### config.mk
export PLATFORM = asap7
export DESIGN_NAME = gray_decoder
export DESIGN_NICKNAME = d
export VERILOG_FILES = /design/src/rtl/gray_decoder.sv
export SDC_FILE = /design/constraint.sdc
export NUM_CORES = 1
export LEC_CHECK = 0
export BUFFER_PORTS_ARGS = -buffer_cell BUFx2_ASAP7_75t_R
export CAP_MARGIN = 20
export CORE_ASPECT_RATIO = 1.2
export CORE_MARGIN = 1
export CORE_UTILIZATION = 30
export CORNER = BC
export CTS_CLUSTER_DIAMETER = 10
export DETAILED_ROUTE_END_ITERATION = 16
export PLACE_DENSITY_LB_ADDON = 0.05
export RECOVER_POWER = 25
export SLEW_MARGIN = 20
export SYNTH_ARGS = -nofsm -noshare
export SYNTH_HDL_FRONTEND = slang
export SYNTH_SLANG_ARGS = --single-unit
### constraint.sdc
# times in ps, capacitances in fF
create_clock -name Clk -period 240 [get_ports Clk]
set_input_delay 12 -clock Clk [delete_from_list [all_inputs] [get_ports Clk]]
set_output_delay 12 -clock Clk [all_outputs]
set_load 2 [all_outputs]
### src/rtl/gray_decoder.sv
// gray_decoder: receive-side Gray-code count checker.
// Converts a qualified Gray-coded count stream to binary and verifies that
// each accepted sample holds or advances the count by exactly one. A wrap
// from all-ones to zero sets a sticky Overflow. Any other jump latches Error
// and parks the FSM in FAULT until Reset.
module gray_decoder #(
  parameter int WIDTH = 3
) (
  input  logic             Clk,
  input  logic             Reset,
  input  logic             Valid,
  input  logic [WIDTH-1:0] Gray,
  output logic [WIDTH-1:0] Binary,
  output logic             Locked,
  output logic             Overflow,
  output logic             Error
);

  typedef enum logic [1:0] {
    ST_UNLOCKED = 2'd0,
    ST_LOCKED   = 2'd1,
    ST_FAULT    = 2'd2
  } state_t;

  state_t           state_q, state_d;
  logic [WIDTH-1:0] binary_q, binary_d;
  logic             locked_q, locked_d;
  logic             overflow_q, overflow_d;
  logic             error_q, error_d;

  logic [WIDTH-1:0] dec;
  logic [WIDTH-1:0] binary_inc;

  // MSB passes through; each lower bit is the XOR of the decoded bit above
  // it with the matching Gray bit.
  function automatic logic [WIDTH-1:0] gray_to_bin(input logic [WIDTH-1:0] g);
    logic [WIDTH-1:0] b;
    b[WIDTH-1] = g[WIDTH-1];
    for (int i = WIDTH - 2; i >= 0; i--) begin
      b[i] = b[i+1] ^ g[i];
    end
    return b;
  endfunction

  // Decode the incoming code and form the expected successor (wraps mod 2^WIDTH).
  always_comb begin
    dec        = gray_to_bin(Gray);
    binary_inc = binary_q + 1'b1;
  end

  // Next-state logic: lock, hold/advance checks, and fault capture.
  always_comb begin
    state_d    = state_q;
    binary_d   = binary_q;
    overflow_d = overflow_q;
    error_d    = error_q;

    if (Valid) begin
      unique case (state_q)
        ST_UNLOCKED: begin
          // Any code is an acceptable lock point.
          binary_d = dec;
          state_d  = ST_LOCKED;
        end
        ST_LOCKED: begin
          if (dec == binary_q) begin
            // Hold is legal; nothing changes.
          end else if (dec == binary_inc) begin
            binary_d = dec;
            if (&binary_q) begin
              overflow_d = 1'b1;
            end
          end else begin
            // Illegal jump: keep the last good value, even for wrap-like jumps.
            error_d = 1'b1;
            state_d = ST_FAULT;
          end
        end
        ST_FAULT: begin
          // Stream ignored until Reset.
        end
        default: begin
          state_d = ST_FAULT;
          error_d = 1'b1;
        end
      endcase
    end

    locked_d = (state_d == ST_LOCKED);
  end

  // State and output registers, cleared immediately by Reset.
  always_ff @(posedge Clk or posedge Reset) begin
    if (Reset) begin
      state_q    <= ST_UNLOCKED;
      binary_q   <= '0;
      locked_q   <= 1'b0;
      overflow_q <= 1'b0;
      error_q    <= 1'b0;
    end else begin
      state_q    <= state_d;
      binary_q   <= binary_d;
      locked_q   <= locked_d;
      overflow_q <= overflow_d;
      error_q    <= error_d;
    end
  end

  assign Binary   = binary_q;
  assign Locked   = locked_q;
  assign Overflow = overflow_q;
  assign Error    = error_q;

endmodule

### asap7_excerpts/config.mk
# Some lines of asap7/config.mk
# The design's config.mk overrides what is set with ?=.
export DONT_USE_CELLS          = *x1p*_ASAP7* *xp*_ASAP7*
export DONT_USE_CELLS          += SDF* ICG*
export MIN_ROUTING_LAYER       ?= M2
export MIN_CLK_ROUTING_LAYER   ?= M4
export MAX_ROUTING_LAYER       ?= M7
### asap7_excerpts/tech.lef
# Some lines of asap7/lef/asap7_tech_1x_201209.lef
LAYER M2
  TYPE ROUTING ;
  DIRECTION HORIZONTAL ;
  WIDTH 0.018 ;
  PITCH 0.045 0.036 ;
END M2
LAYER M3
  TYPE ROUTING ;
  DIRECTION VERTICAL ;
  PITCH 0.036 ;
  WIDTH 0.018 ;
END M3
LAYER M4
  TYPE ROUTING ;
  DIRECTION HORIZONTAL ;
  PITCH 0.048 ;
  WIDTH 0.024 ;
END M4
LAYER M5
  TYPE ROUTING ;
  DIRECTION VERTICAL ;
  PITCH 0.048 ;
  WIDTH 0.024 ;
END M5
LAYER M6
  TYPE ROUTING ;
  DIRECTION HORIZONTAL ;
  PITCH 0.064 ;
  WIDTH 0.032 ;
END M6
LAYER M7
  TYPE ROUTING ;
  DIRECTION VERTICAL ;
  PITCH 0.064 ;
  WIDTH 0.032 ;
  TYPE ROUTING ;
  DIRECTION VERTICAL ;
END M7
# Some lines of asap7/lef/asap7sc7p5t_28_R_1x_220121a.lef
SITE asap7sc7p5t
  CLASS CORE ;
  SIZE 0.054 BY 0.270 ;
END asap7sc7p5t
### asap7_excerpts/setRC.tcl
# Some lines of asap7/setRC.tcl
# Resistance in kohm and capacitance in fF, per um of wire. Final timing uses extracted values instead.
set_layer_rc -layer M2 -resistance 4.62311E-02 -capacitance 1.84542E-01
set_layer_rc -layer M3 -resistance 3.63251E-02 -capacitance 1.53955E-01
set_layer_rc -layer M4 -resistance 2.03083E-02 -capacitance 1.89434E-01
set_layer_rc -layer M5 -resistance 1.93005E-02 -capacitance 1.71593E-01
set_layer_rc -layer M6 -resistance 1.18619E-02 -capacitance 1.76146E-01
set_layer_rc -layer M7 -resistance 1.25311E-02 -capacitance 1.47030E-01
set_wire_rc -signal -resistance 3.23151E-02 -capacitance 1.73323E-01
set_wire_rc -clock -resistance 5.13971E-02 -capacitance 1.44549E-01
### asap7_excerpts/cells.lib
/* An excerpt, not the whole library; the values are those that the flow read. Cells: for some kinds
   of gate, the type with the most instances after synthesis of the first run. Some cells of the
   worst setup path after layout of the first run are included. Delay tables are given for some arcs
   of that path, cut to the rows and columns near its slews and loads. Of an arc's conditions, only
   those that set its delay on the path are kept. Units and nominal conditions, the same in each
   file, are given once. Everything else is left out. */
/* asap7/lib/NLDM/asap7sc7p5t_INVBUF_RVT_FF_nldm_220122.lib.gz */
library (asap7sc7p5t_INVBUF_RVT_FF_nldm_211120) {
  delay_model : table_lookup;
  capacitive_load_unit (1,ff);
  leakage_power_unit : "1pW";
  time_unit : "1ps";
  voltage_unit : "1V";
  nom_temperature : 0;
  nom_voltage : 0.77;
  operating_conditions (PVT_0P77V_0C) {
    process : 1;
    temperature : 0;
    voltage : 0.77;
  }
  cell (INVx1_ASAP7_75t_R) {
    area : 0.04374;
    leakage_power () {
      value : 32.6162;
    }
    pin (Y) {
      direction : output;
      function : "!A";
    }
    pin (A) {
      direction : input;
      capacitance : 0.683716;
    }
  }
}
/* asap7/lib/NLDM/asap7sc7p5t_OA_RVT_FF_nldm_211120.lib.gz */
library (asap7sc7p5t_OA_RVT_FF_nldm_211120) {
  lu_table_template (delay_template_7x7_x1) {
    variable_1 : input_net_transition;
    variable_2 : total_output_net_capacitance;
  }
  cell (OA211x2_ASAP7_75t_R) {
    area : 0.11664;
    pin (Y) {
      direction : output;
      function : "(A1 * B * C) + (A2 * B * C)";
      timing () {
        related_pin : "B";
        timing_sense : positive_unate;
        timing_type : combinational;
        when : "(A1 * !A2 * C)";
        cell_rise (delay_template_7x7_x1) {
          index_1 ("5, 10, 20");
          index_2 ("1.44, 2.88");
          values ( \
            "19.9853, 22.859", \
            "21.0047, 23.8775", \
            "23.1398, 26.0131" \
          );
        }
      }
    }
    pin (A1) {
      direction : input;
      capacitance : 0.541166;
    }
    pin (A2) {
      direction : input;
      capacitance : 0.570419;
    }
    pin (B) {
      direction : input;
      capacitance : 0.437017;
    }
    pin (C) {
      direction : input;
      capacitance : 0.447261;
    }
  }
}
/* asap7/lib/NLDM/asap7sc7p5t_SIMPLE_RVT_FF_nldm_211120.lib.gz */
library (asap7sc7p5t_SIMPLE_RVT_FF_nldm_250407) {
  lu_table_template (delay_template_7x7) {
    variable_1 : input_net_transition;
    variable_2 : total_output_net_capacitance;
  }
  cell (NAND3x1_ASAP7_75t_R) {
    area : 0.16038;
    pin (Y) {
      direction : output;
      function : "(!A) + (!B) + (!C)";
      timing () {
        related_pin : "B";
        timing_sense : negative_unate;
        timing_type : combinational;
        cell_rise (delay_template_7x7) {
          index_1 ("10, 20, 40");
          index_2 ("2.88, 5.76");
          values ( \
            "16.8746, 24.6439", \
            "20.2144, 28.0145", \
            "26.4983, 34.9429" \
          );
        }
      }
    }
    pin (A) {
      direction : input;
      capacitance : 1.42068;
    }
    pin (B) {
      direction : input;
      capacitance : 1.38196;
    }
    pin (C) {
      direction : input;
      capacitance : 1.33341;
    }
  }
  cell (OR3x1_ASAP7_75t_R) {
    area : 0.08748;
    cell_leakage_power : 72.8067;
    leakage_power () {
      value : 72.8067;
    }
    pin (Y) {
      direction : output;
      function : "(A) + (B) + (C)";
      timing () {
        related_pin : "B";
        timing_sense : positive_unate;
        timing_type : combinational;
        cell_fall (delay_template_7x7) {
          index_1 ("20, 40, 80, 160");
          index_2 ("0.72, 1.44");
          values ( \
            "22.4748, 25.0305", \
            "25.9875, 28.6273", \
            "31.447, 34.216", \
            "40.3625, 43.3191" \
          );
        }
      }
    }
    pin (A) {
      direction : input;
      capacitance : 0.653695;
    }
    pin (B) {
      direction : input;
      capacitance : 0.613187;
    }
    pin (C) {
      direction : input;
      capacitance : 0.646268;
    }
  }
  cell (OR3x2_ASAP7_75t_R) {
    area : 0.10206;
    pin (Y) {
      direction : output;
      function : "(A) + (B) + (C)";
      timing () {
        related_pin : "A";
        timing_sense : positive_unate;
        timing_type : combinational;
        cell_rise (delay_template_7x7) {
          index_1 ("10, 20, 40, 80");
          index_2 ("2.88, 5.76");
          values ( \
            "15.3376, 19.3755", \
            "17.8274, 21.8826", \
            "21.0299, 25.1213", \
            "24.9762, 29.1036" \
          );
        }
      }
    }
    pin (A) {
      direction : input;
      capacitance : 0.654571;
    }
    pin (B) {
      direction : input;
      capacitance : 0.613134;
    }
    pin (C) {
      direction : input;
      capacitance : 0.643408;
    }
  }
}
/* asap7/lib/NLDM/asap7sc7p5t_SEQ_RVT_FF_nldm_220123.lib */
library (asap7sc7p5t_SEQ_RVT_FF_nldm_220123) {
  lu_table_template (delay_template_7x7) {
    variable_1 : input_net_transition;
    variable_2 : total_output_net_capacitance;
  }
  cell (DFFASRHQNx1_ASAP7_75t_R) {
    area : 0.37908;
    leakage_power () {
      value : 190.671;
    }
    pin (QN) {
      direction : output;
      function : "IQN";
      timing () {
        related_pin : "CLK";
        timing_sense : non_unate;
        timing_type : rising_edge;
        cell_fall (delay_template_7x7) {
          index_1 ("10, 20");
          index_2 ("5.76, 11.52, 23.04");
          values ( \
            "57.9249, 73.4601, 101.169", \
            "60.73, 76.2625, 103.966" \
          );
        }
      }
    }
    pin (CLK) {
      direction : input;
      capacitance : 0.503152;
    }
    pin (D) {
      direction : input;
      capacitance : 0.623429;
    }
    pin (RESETN) {
      direction : input;
      capacitance : 0.802909;
    }
    pin (SETN) {
      direction : input;
      capacitance : 1.16446;
    }
    ff (IQN,IQNN) {
      clear : "!SETN";
      clocked_on : "CLK";
      next_state : "!D";
      preset : "!RESETN";
    }
  }
}
Use of the excerpt's cells after synthesis of the first run:

Instances and area
* INVx1: count 11, total area 0.481 µm²
* DFFASRHQNx1: count 8, total area 3.033 µm²
* OR3x1: count 6, total area 0.525 µm²
* OA211x2: count 4, total area 0.467 µm²
* NAND3x1: count 1, total area 0.160 µm²
* OR3x2: count 1, total area 0.102 µm²
* other types (19): count 33, total area 3.383 µm²
* all cells: count 64, total area 8.150 µm²

Worst setup path after layout of the first run, arc by arc:

Loads are pin plus wire capacitance. Wire resistance can move a delay away from a plain table lookup.

* kind: register to register
* clock arrival at the launching flip-flop: 27.3 ps

Arcs
* DFFASRHQNx1: timing arc CLK -> QN, edge in and out rise -> fall, input wire delay 0.0 ps, input slew 11.1 ps, fanout 7, output load 6.61 fF, arc delay 60.3 ps
* OR3x1: timing arc B -> Y, edge in and out fall -> fall, input wire delay 0.4 ps, input slew 46.1 ps, fanout 1, output load 0.70 fF, arc delay 26.7 ps
* OA21x2: timing arc B -> Y, edge in and out fall -> fall, input wire delay 0.1 ps, input slew 9.1 ps, fanout 1, output load 0.67 fF, arc delay 12.7 ps
* OR4x1: timing arc D -> Y, edge in and out fall -> fall, input wire delay 0.0 ps, input slew 6.2 ps, fanout 1, output load 1.39 fF, arc delay 28.3 ps
* NAND3x1: timing arc B -> Y, edge in and out fall -> rise, input wire delay 0.1 ps, input slew 14.3 ps, fanout 6, output load 4.54 fF, arc delay 22.7 ps
* OR3x2: timing arc A -> Y, edge in and out rise -> rise, input wire delay 0.4 ps, input slew 37.0 ps, fanout 4, output load 3.54 fF, arc delay 21.4 ps
* OA211x2: timing arc B -> Y, edge in and out rise -> rise, input wire delay 0.2 ps, input slew 14.0 ps, fanout 1, output load 0.71 fF, arc delay 20.4 ps

* data arrival time: 220.9 ps
* data required time: 254.0 ps
* path slack: 33.1 ps

==> results of run 1 <==
[metal layers]
metal	wire (um)	global-route usage (%)
M2	54	8.16
M3	63	7.26
M4	9	1.68
M5	7	1.97
M6	0	0
M7	0	0
[kinds of logic after synthesis]
| group | count (synthesis) | share of synthesized area, % |
|---|---|---|
| and+or+nand+nor | 20 | 23.8 |
| DFF | 8 | 37.2 |
| xor gates and xnor gates | 3 | 5.90 |
| AOI/OAI and AO/OA | 17 | 22.4 |
| buffers and inverters | 15 | 10.2 |
| other | 1 | 0.537 |
[power by group through the flow]
stage / Sequential, mW / Clock [mW] / Combinational, mW
after floorplan: 0.0358 / 0 / 0.00929
after global placement: 0.0358 / 0 / 0.0137
after detailed placement: 0.0358 / 0 / 0.0136
after CTS: 0.0350 / 0.0345 / 0.0140
after global routing: 0.0350 / 0.0363 / 0.0148
final: 0.0351 / 0.0335 / 0.0139
[cells in the mapped netlist]
cell                     instances
OR4x1_ASAP7_75t_R                2
OR3x2_ASAP7_75t_R                1
BUFx6f_ASAP7_75t_R               1
DFFASRHQNx1_ASAP7_75t_R          8
AND2x2_ASAP7_75t_R               1
NAND2x1_ASAP7_75t_R              5
AOI21x1_ASAP7_75t_R              2
NAND3x1_ASAP7_75t_R              1
TIEHIx1_ASAP7_75t_R              1
NOR3x1_ASAP7_75t_R               1
OA211x2_ASAP7_75t_R              4
XOR2x2_ASAP7_75t_R               1
AO21x2_ASAP7_75t_R               1
OAI21x1_ASAP7_75t_R              2
OA21x2_ASAP7_75t_R               3
NOR2x1_ASAP7_75t_R               1
BUFx3_ASAP7_75t_R                1
AND3x1_ASAP7_75t_R               1
OR2x2_ASAP7_75t_R                1
INVx2_ASAP7_75t_R                2
AO22x1_ASAP7_75t_R               1
OR3x1_ASAP7_75t_R                6
AO21x1_ASAP7_75t_R               4
XNOR2x2_ASAP7_75t_R              2
INVx1_ASAP7_75t_R               11
[critical path, cell delays in order, from the launching register on]
cell and delay [ps]:
DFFASRHQNx1_ASAP7_75t_R 60, OR3x1_ASAP7_75t_R 27, OA21x2_ASAP7_75t_R 13, OR4x1_ASAP7_75t_R 28
NAND3x1_ASAP7_75t_R 23, OR3x2_ASAP7_75t_R 21, OA211x2_ASAP7_75t_R 20
[final cells by class]
type | instances | share of cell area, %
repair buffers | 12 | 8.34
tie cells | 8 | 3.34
well taps | 40 | 11.1
inverters | 13 | 5.70
multi-input cells | 40 | 40.5
flip-flops and latches | 8 | 28.9
clock buffers | 3 | 2.09
[stage by stage]
step	power [mW]	area (um^2)	hold WS, ps
after global routing	0.0861	10.5	6.00
final	0.0824	10.5	5.59
after global placement	0.0495	10.2	22.2
after floorplan	0.0451	8.46	9.27
after detailed placement	0.0494	10.2	22.2
after CTS	0.0835	10.5	5.28
[state kept, by name, summed over array words and instances (netlist names)]
signal / flops
Error: 1
Locked: 1
state_q: 2
Binary: 3
Overflow: 1
[worst paths after layout]
kind / startpoint / end / slack, ps / depth (start not counted)
max: Binary[2] / Locked / 33 / 6
min: Reset / Overflow / 6 / 3
max reg2reg: Binary[2] / Locked / 33 / 6
min reg2reg: state_q[1] / state_q[1] / 44 / 1
max in group asynchronous: Reset / Binary[2] / 224 / 3
min in group Clk: Valid / state_q[0] / 8 / 3
[repair_timing]
item / CTS / global route
hold endpoints to repair: 8 / 0
hold buffers: 1 / 0
setup endpoints to repair: 0 / 0
==> impl_metrics.yaml, run 1 <==
global_route:
  grt_pass1_wl_um: 250
  grt_use_total_pct: 3.86
  globalRoute.totalOverflow: 0
  grt_pass1_vias: 608
  grt_max_degree: 9
routing:
  antenna_violating_nets_post_route: 0
  routed_wl_um: 135
  drtPass1Iterations: 3
  drt-vias-per-instance: 4.65
  route.vias.total: 576
  drtIter0Drc: 26
  route.detailed.drc: 0
  avgRoutedWirePerCell_um: 1.09
floorplanning:
  initial_core_util_pct: 32.1
  core.rowCount: 20
  core_region_area_um2: 25.4
  die_w_um: 6.76
  fp.dieH_um: 7.71
  die_area_um2: 52.1
  design.portCount: 12
critical_path:
  end_kind: "flip-flop"
  crit_fanout: 7
  worstPathRequired_ps: 254
  data_arrival_at_the_endpoint_of_the_critical_path_ps: 221
  worstSetupPathType: "reg2reg"
  setup.worst_path.start_class: "flip-flop"
status:
  outcome: "complete, no violations"
placed_design:
  numPortBuffers: 11
  dp_slack_ps: 34.6
  gp_congestion: 0.463
  place_hpwl_um: 111
  placed_cells: 120
final_layout:
  layout.cells.non_filler: 124
  antenna-diode-count: 0
  fraction_of_final_layout_cells_sized_beyond_drive_strength_1_pct: 36.9
  seqCellArea_um2: 3.03
  layout_commonest_cell: "BUFx2_ASAP7_75t_R"
  layout.core_utilization_pct: 41.3
  final.fill_count: 141
  multi_input_area_um2: 4.24
  layout.cells.most_common_list: "BUFx2_ASAP7_75t_R, INVx1_ASAP7_75t_R, DFFASRHQNx1_ASAP7_75t_R, TIEHIx1_ASAP7_75t_R, OR3x1_ASAP7_75t_R"
  nNetsFinal: 92
  area_growth_syn_to_layout_pct: 28.6
sta:
  final.setup.worst_slack_ps: 33.1
  finalHoldViolCount: 0
  period_minus_slack_ps: 207
  report.final.slew_viol_count: 0
  worst_slew_pin_slew_ps: 57.7
  totalNegativeSetupSlack_ps: 0
  timing.final.setup_violations: 0
  post-route-period-util_pct: 86.2
  rsz0062_at_grt: "false"
  fmax_mhz: 4830
  timing.slew.headroom_pct: 82.0
  final.setup_skew_ps: 1.19
synth:
  post_synth_num_cell_types: 25
  yosysSeqAreaShare_pct: 37.2
  post_synth_inst_count: 64
  ys_top_cells_by_area: "DFFASRHQNx1_ASAP7_75t_R, OR3x1_ASAP7_75t_R, INVx1_ASAP7_75t_R"
  synth_top_area_share_pct: 37.2
  syn_avg_cell_area_um2: 0.127
  synth_area_um2: 8.15
  ys.warnings.count: 1
  post-synth-top-area-cell: "DFFASRHQNx1_ASAP7_75t_R"
  postSynthRegisterBits: 8
clocking:
  cts_inserted_buffers: 3
  clk_pin_slew_worst_paths_ps: 11
  clock_tree.htree_level_count: 1
  tritoncts: "done"
  total_number_of_clock_tree_sinks: 8
  clockBufferDepth: 2
  clkLatencyLatePin_ps: 27
  clock-root-buffer: "BUFx2_ASAP7_75t_R"
  postCtsSetupBuffers: 0
  cts_resized: 0
pwr:
  power.sequential.fraction_pct: 42.5
  leakage_nw: 5.96
  power.share.clock_pct: 40.6
  switching_power_mw: 0.0242
  peakVddDrop_mv: 2.45
  share_comb_of_total_power_pct: 16.9
  power_report.internal_total_mw: 0.0582
  p_sw_share_pct: 29.4
  pwr_density_cell_nw_per_um2: 7860
job:
  max-cap-violations: 0
min_path:
  worst_hold_path_type: "in2async"
(Power assumes the default switching activity.)
==> inputs of run 2 (changes only) <==
- CTS_BUF_LIST: unset -> BUFx8_ASAP7_75t_R
==> impl_metrics.yaml, run 2 (synthesis results as in run 1) <==
sta:
  final.setup_skew_ps: 0.526
  timing.slew.headroom_pct: 82.0
  rsz0062_at_grt: "false"
  report.final.slew_viol_count: 0
  finalHoldViolCount: 0
  fmax_mhz: 4850
  totalNegativeSetupSlack_ps: 0
  post-route-period-util_pct: 85.9
  final.setup.worst_slack_ps: 33.9
  timing.final.setup_violations: 0
  worst_slew_pin_slew_ps: 57.6
  period_minus_slack_ps: 206
placed_design:
  place_hpwl_um: 111
  placed_cells: 120
  numPortBuffers: 11
  gp_congestion: 0.463
  dp_slack_ps: 34.6
final_layout:
  max_reg_flops: 3
  area_growth_syn_to_layout_pct: 32.4
  layout.cells.most_common_list: "BUFx2_ASAP7_75t_R, INVx1_ASAP7_75t_R, DFFASRHQNx1_ASAP7_75t_R, TIEHIx1_ASAP7_75t_R, OR3x1_ASAP7_75t_R"
  layout_commonest_cell: "BUFx2_ASAP7_75t_R"
  fraction_of_final_layout_cells_sized_beyond_drive_strength_1_pct: 36.9
  layout.cells.non_filler: 124
  antenna-diode-count: 0
  nNetsFinal: 92
critical_path:
  setup.worst_path.start_class: "flip-flop"
  crit_fanout: 7
  worst-path-stages: 6
  cpPeakStageDelay_ps: 59
  ff2ff_setup_slack_ps: 34
  critical_path.endpoint: "Locked"
  path_cells: "OR3x1 -> OA21x2 -> OR4x1 -> NAND3x1 -> OR3x2 -> OA211x2"
  critPathSlowestCell: "DFFASRHQNx1_ASAP7_75t_R"
  crit_buf_inv: 0
  worstSetupPathType: "reg2reg"
  end_kind: "flip-flop"
  worstPathRequired_ps: 258
  reg2regPathDepth: 6
  reg2reg_from: "Binary[2]"
  crit_start: "Binary[2]"
  worst_path_dominant_cell_family: "simple AND/OR/NAND/NOR gates"
  regToRegEndpoint: "Locked"
  data_arrival_at_the_endpoint_of_the_critical_path_ps: 224
routing:
  amount_of_wire_on_m3_after_detailed_routing_um: 63
  m2_length_um: 56
  drtPass1Iterations: 3
  drtIter0Drc: 28
  drt-vias-per-instance: 4.62
  route.vias.total: 573
  routed-wl-m4_um: 8
  antenna_violating_nets_post_route: 0
  routed_wl_um: 135
  route.detailed.drc: 0
  avgRoutedWirePerCell_um: 1.09
floorplanning:
  initial_core_util_pct: 32.1
  die_w_um: 6.76
  fp.dieH_um: 7.71
  die_area_um2: 52.1
  design.portCount: 12
  core.rowCount: 20
  core_region_area_um2: 25.4
status:
  outcome: "complete, no violations"
global_route:
  grt_pass1_vias: 603
  grt_max_degree: 9
  globalRoute.totalOverflow: 0
  grt_pass1_wl_um: 248
  grt_use_total_pct: 3.85
pwr:
  power.total_mw: 0.124
  peakVddDrop_mv: 3.90
  leakage_nw: 6.29
  pwr_density_cell_nw_per_um2: 11500
min_path:
  worst_hold_path_type: "in2async"
clocking:
  clk_pin_slew_worst_paths_ps: 8
  cts_inserted_buffers: 3
  clock-root-buffer: "BUFx8_ASAP7_75t_R"
  tritoncts: "done"
  clkLatencyLatePin_ps: 31
  clockBufferDepth: 2
  clock_tree.htree_level_count: 1
  postCtsSetupBuffers: 0
  total_number_of_clock_tree_sinks: 8
job:
  max-cap-violations: 0
==> run 2: cell count changes in the layout (fill, tap and decap cells not counted) <==
cell / change
BUFx2_ASAP7_75t_R: -3
BUFx8_ASAP7_75t_R: +3
==> run 2: worst min-delay path by stage <==
| stage | end | cells after the start |
|---|---|---|
| 2_1_floorplan | Binary[0] | 1 |
| 3_3_place_gp | Error | 2 |
| 3_5_place_dp | Locked | 2 |
| 4_1_cts | Locked | 3 |
| 5_1_grt | Locked | 3 |
| 6_report | Overflow | 3 |
==> run 2: worst register-to-register path: stages, from the launching register on <==
cell and delay, ps:
DFFASRHQNx1_ASAP7_75t_R 59, OR3x1_ASAP7_75t_R 27, OA21x2_ASAP7_75t_R 13, OR4x1_ASAP7_75t_R 28
NAND3x1_ASAP7_75t_R 23, OR3x2_ASAP7_75t_R 22, OA211x2_ASAP7_75t_R 21
==> run 2: metrics by stage <==
step | hold WS, ps | area (um^2) | utilization, %
after CTS | 2.38 | 10.8 | 42.5
after detailed placement | 22.2 | 10.2 | 40.2
after floorplan | 9.27 | 8.46 | -
final | 2.21 | 10.8 | 42.5
after global routing | 3.85 | 10.8 | 42.5
after global placement | 22.2 | 10.2 | 40.2
==> run 2: area by class of cell <==
cell class                      count  area (um^2)
Clock buffer                        3        0.525
Fill cell                         140         14.6
Inverter                           13        0.598
Multi-Input combinational cell     40         4.24
Sequential cell                     8         3.03
Tap cell                           40         1.17
Tie cell                            8        0.350
Timing Repair Buffer               12        0.875
==> run 2: what timing repair did <==
item | in CTS | in global routing
hold buffers | 1 | 0
setup endpoints to repair | 0 | 0
gates resized for setup | 0 | 0
endpoints found under the hold margin | 8 | 0
==> run 2: per-layer routing <==
metal  track usage (%)  part of all wire [%]  vias up
M1                   -                     -      244
M2                8.16                    41      300
M3                7.20                    47       18
M4                1.68                   5.9       11
M5                1.97                   5.2        0
M6                   0                     0        0
M7                   0                     0        -
==> run 2: report_power, final <==
group	total, mW	switching [mW]	internal (mW)	leakage, nW
registers	0.0353	0.0000000000000000225	0.0353	0.918
clock network	0.0751	0.0188	0.0563	0.457
logic	0.0139	0.00751	0.00638	4.91
==> inputs of run 3 (changes only) <==
- GPL_TIMING_DRIVEN: unset -> 0
==> impl_metrics.yaml, run 3 (synthesis results as in run 1) <==
sta:
  fmax_mhz: 4930
  worst_slew_pin_slew_ps: 49.5
  timing.slew.headroom_pct: 84.5
  post-route-period-util_pct: 84.5
  rsz0062_at_grt: "false"
  timing.final.setup_violations: 0
  finalHoldViolCount: 0
  totalNegativeSetupSlack_ps: 0
  worst_hold_slack_ps: 2.27
  period_minus_slack_ps: 203
  report.final.slew_viol_count: 0
  final.setup_skew_ps: 0.810
critical_path:
  path_cells: "BUFx6f -> OR3x1 -> OA21x2 -> OR4x1 -> NAND3x1 -> OR3x2 -> OA211x2"
  worstSetupPathType: "reg2reg"
  regToRegEndpoint: "Locked"
  setup.worst_path.start_class: "flip-flop"
  cpPeakStageDelay_ps: 41
  reg2reg_from: "Binary[2]"
  data_arrival_at_the_endpoint_of_the_critical_path_ps: 220
  reg2regPathDepth: 7
  critPathSlowestCell: "DFFASRHQNx1_ASAP7_75t_R"
  crit_fanout: 7
  ff2ff_setup_slack_ps: 37
  worstPathRequired_ps: 258
  end_kind: "flip-flop"
final_layout:
  layout.cells.most_common_list: "BUFx2_ASAP7_75t_R, INVx1_ASAP7_75t_R, DFFASRHQNx1_ASAP7_75t_R, TIEHIx1_ASAP7_75t_R, OR3x1_ASAP7_75t_R"
  fraction_of_final_layout_cells_sized_beyond_drive_strength_1_pct: 38.4
  nNetsFinal: 94
  max_reg_flops: 3
  layout_commonest_cell: "BUFx2_ASAP7_75t_R"
  antenna-diode-count: 0
  area_growth_syn_to_layout_pct: 35.2
global_route:
  grt_pass1_wl_um: 231
  grt_use_total_pct: 3.71
  grt_max_degree: 9
  globalRoute.totalOverflow: 0
  grt_pass1_vias: 581
clocking:
  clk_pin_slew_worst_paths_ps: 8
  clkLatencyLatePin_ps: 31
  cts_resized: 0
  clockBufferDepth: 2
  total_number_of_clock_tree_sinks: 8
  clock_tree.htree_level_count: 1
  cts_inserted_buffers: 3
  clock-root-buffer: "BUFx8_ASAP7_75t_R"
  tritoncts: "done"
placed_design:
  place_hpwl_um: 111
  numPortBuffers: 11
  gp_congestion: 0.458
floorplanning:
  die_area_um2: 52.1
  die_w_um: 6.76
  core_region_area_um2: 25.4
  design.portCount: 12
  fp.dieH_um: 7.71
  initial_core_util_pct: 32.1
  core.rowCount: 20
routing:
  drt-vias-per-instance: 4.73
  avgRoutedWirePerCell_um: 1.10
  highest_layer: "M5"
  antenna_violating_nets_post_route: 0
  drtIter0Drc: 10
  routed_wl_um: 139
  m2_length_um: 52
  drtPass1Iterations: 2
  amount_of_wire_on_m3_after_detailed_routing_um: 67
  routed-wl-m4_um: 12
  route.vias.total: 596
  route.detailed.drc: 0
pwr:
  peakVddDrop_mv: 7.07
  pwr_density_cell_nw_per_um2: 11200
  leakage_nw: 6.60
status:
  outcome: "complete, no violations"
min_path:
  worst_hold_path_type: "in2async"
job:
  max-cap-violations: 0
[run 3: metrics by stage]
stage          utilization (%)  setup slack (ps)  cell area, um^2  power (mW)  std cells
6_report                  43.4              37.3             11.0       0.124        126
5_1_grt                   43.4              35.0             11.0       0.127        126
2_1_floorplan                -              47.2             8.46      0.0451         71
4_1_cts                   43.4              38.2             11.0       0.125        126
3_3_place_gp              41.1              39.4             10.4      0.0494        122
3_5_place_dp              41.1              39.8             10.4      0.0495        122
[run 3: layout make-up]
type	count	area (um^2)
buffer	2	0.233
tie	8	0.350
inverter	13	0.598
tap	40	1.17
fill	153	14.3
timing repair buffer	12	0.875
multi-input combinational	40	4.24
clock buffer	3	0.525
sequential	8	3.03
[run 3: critical path: cells and delay by family, from the launching register on]
family	cells	cell delay, ps
AOI/OAI and AO/OA	2	33
buffers and inverters	1	18
DFF	1	41
and+or+nand+nor	4	94
[run 3: how the worst max path moves through the flow]
stage | startpoint | end | slack [ps] | depth (start not counted)
after CTS | Binary[2] | Locked | 38 | 7
after detailed placement | Binary[2] | Locked | 40 | 7
after global placement | Binary[2] | Locked | 39 | 7
after global routing | Binary[2] | Locked | 35 | 7
after floorplan | Binary[2] | Locked | 47 | 7
final | Binary[2] | Locked | 37 | 7
[run 3: timing repair]
item                                   in CTS  in global routing
endpoints found under the hold margin       8                  0
setup buffers                               0                  0
hold buffers                                1                  0
[run 3: power breakdown]
part	internal (mW)	switching, mW
clock	0.0563	0.0182
sequential	0.0353	0.0000000000000000216
combinational	0.00638	0.00753
[run 3: per-layer routing]
metal | vias up | global-route usage, %
M1 | 248 | -
M2 | 313 | 7.70
M3 | 24 | 6.84
M4 | 11 | 2.78
M5 | 0 | 1.07
M6 | 0 | 0
M7 | - | 0
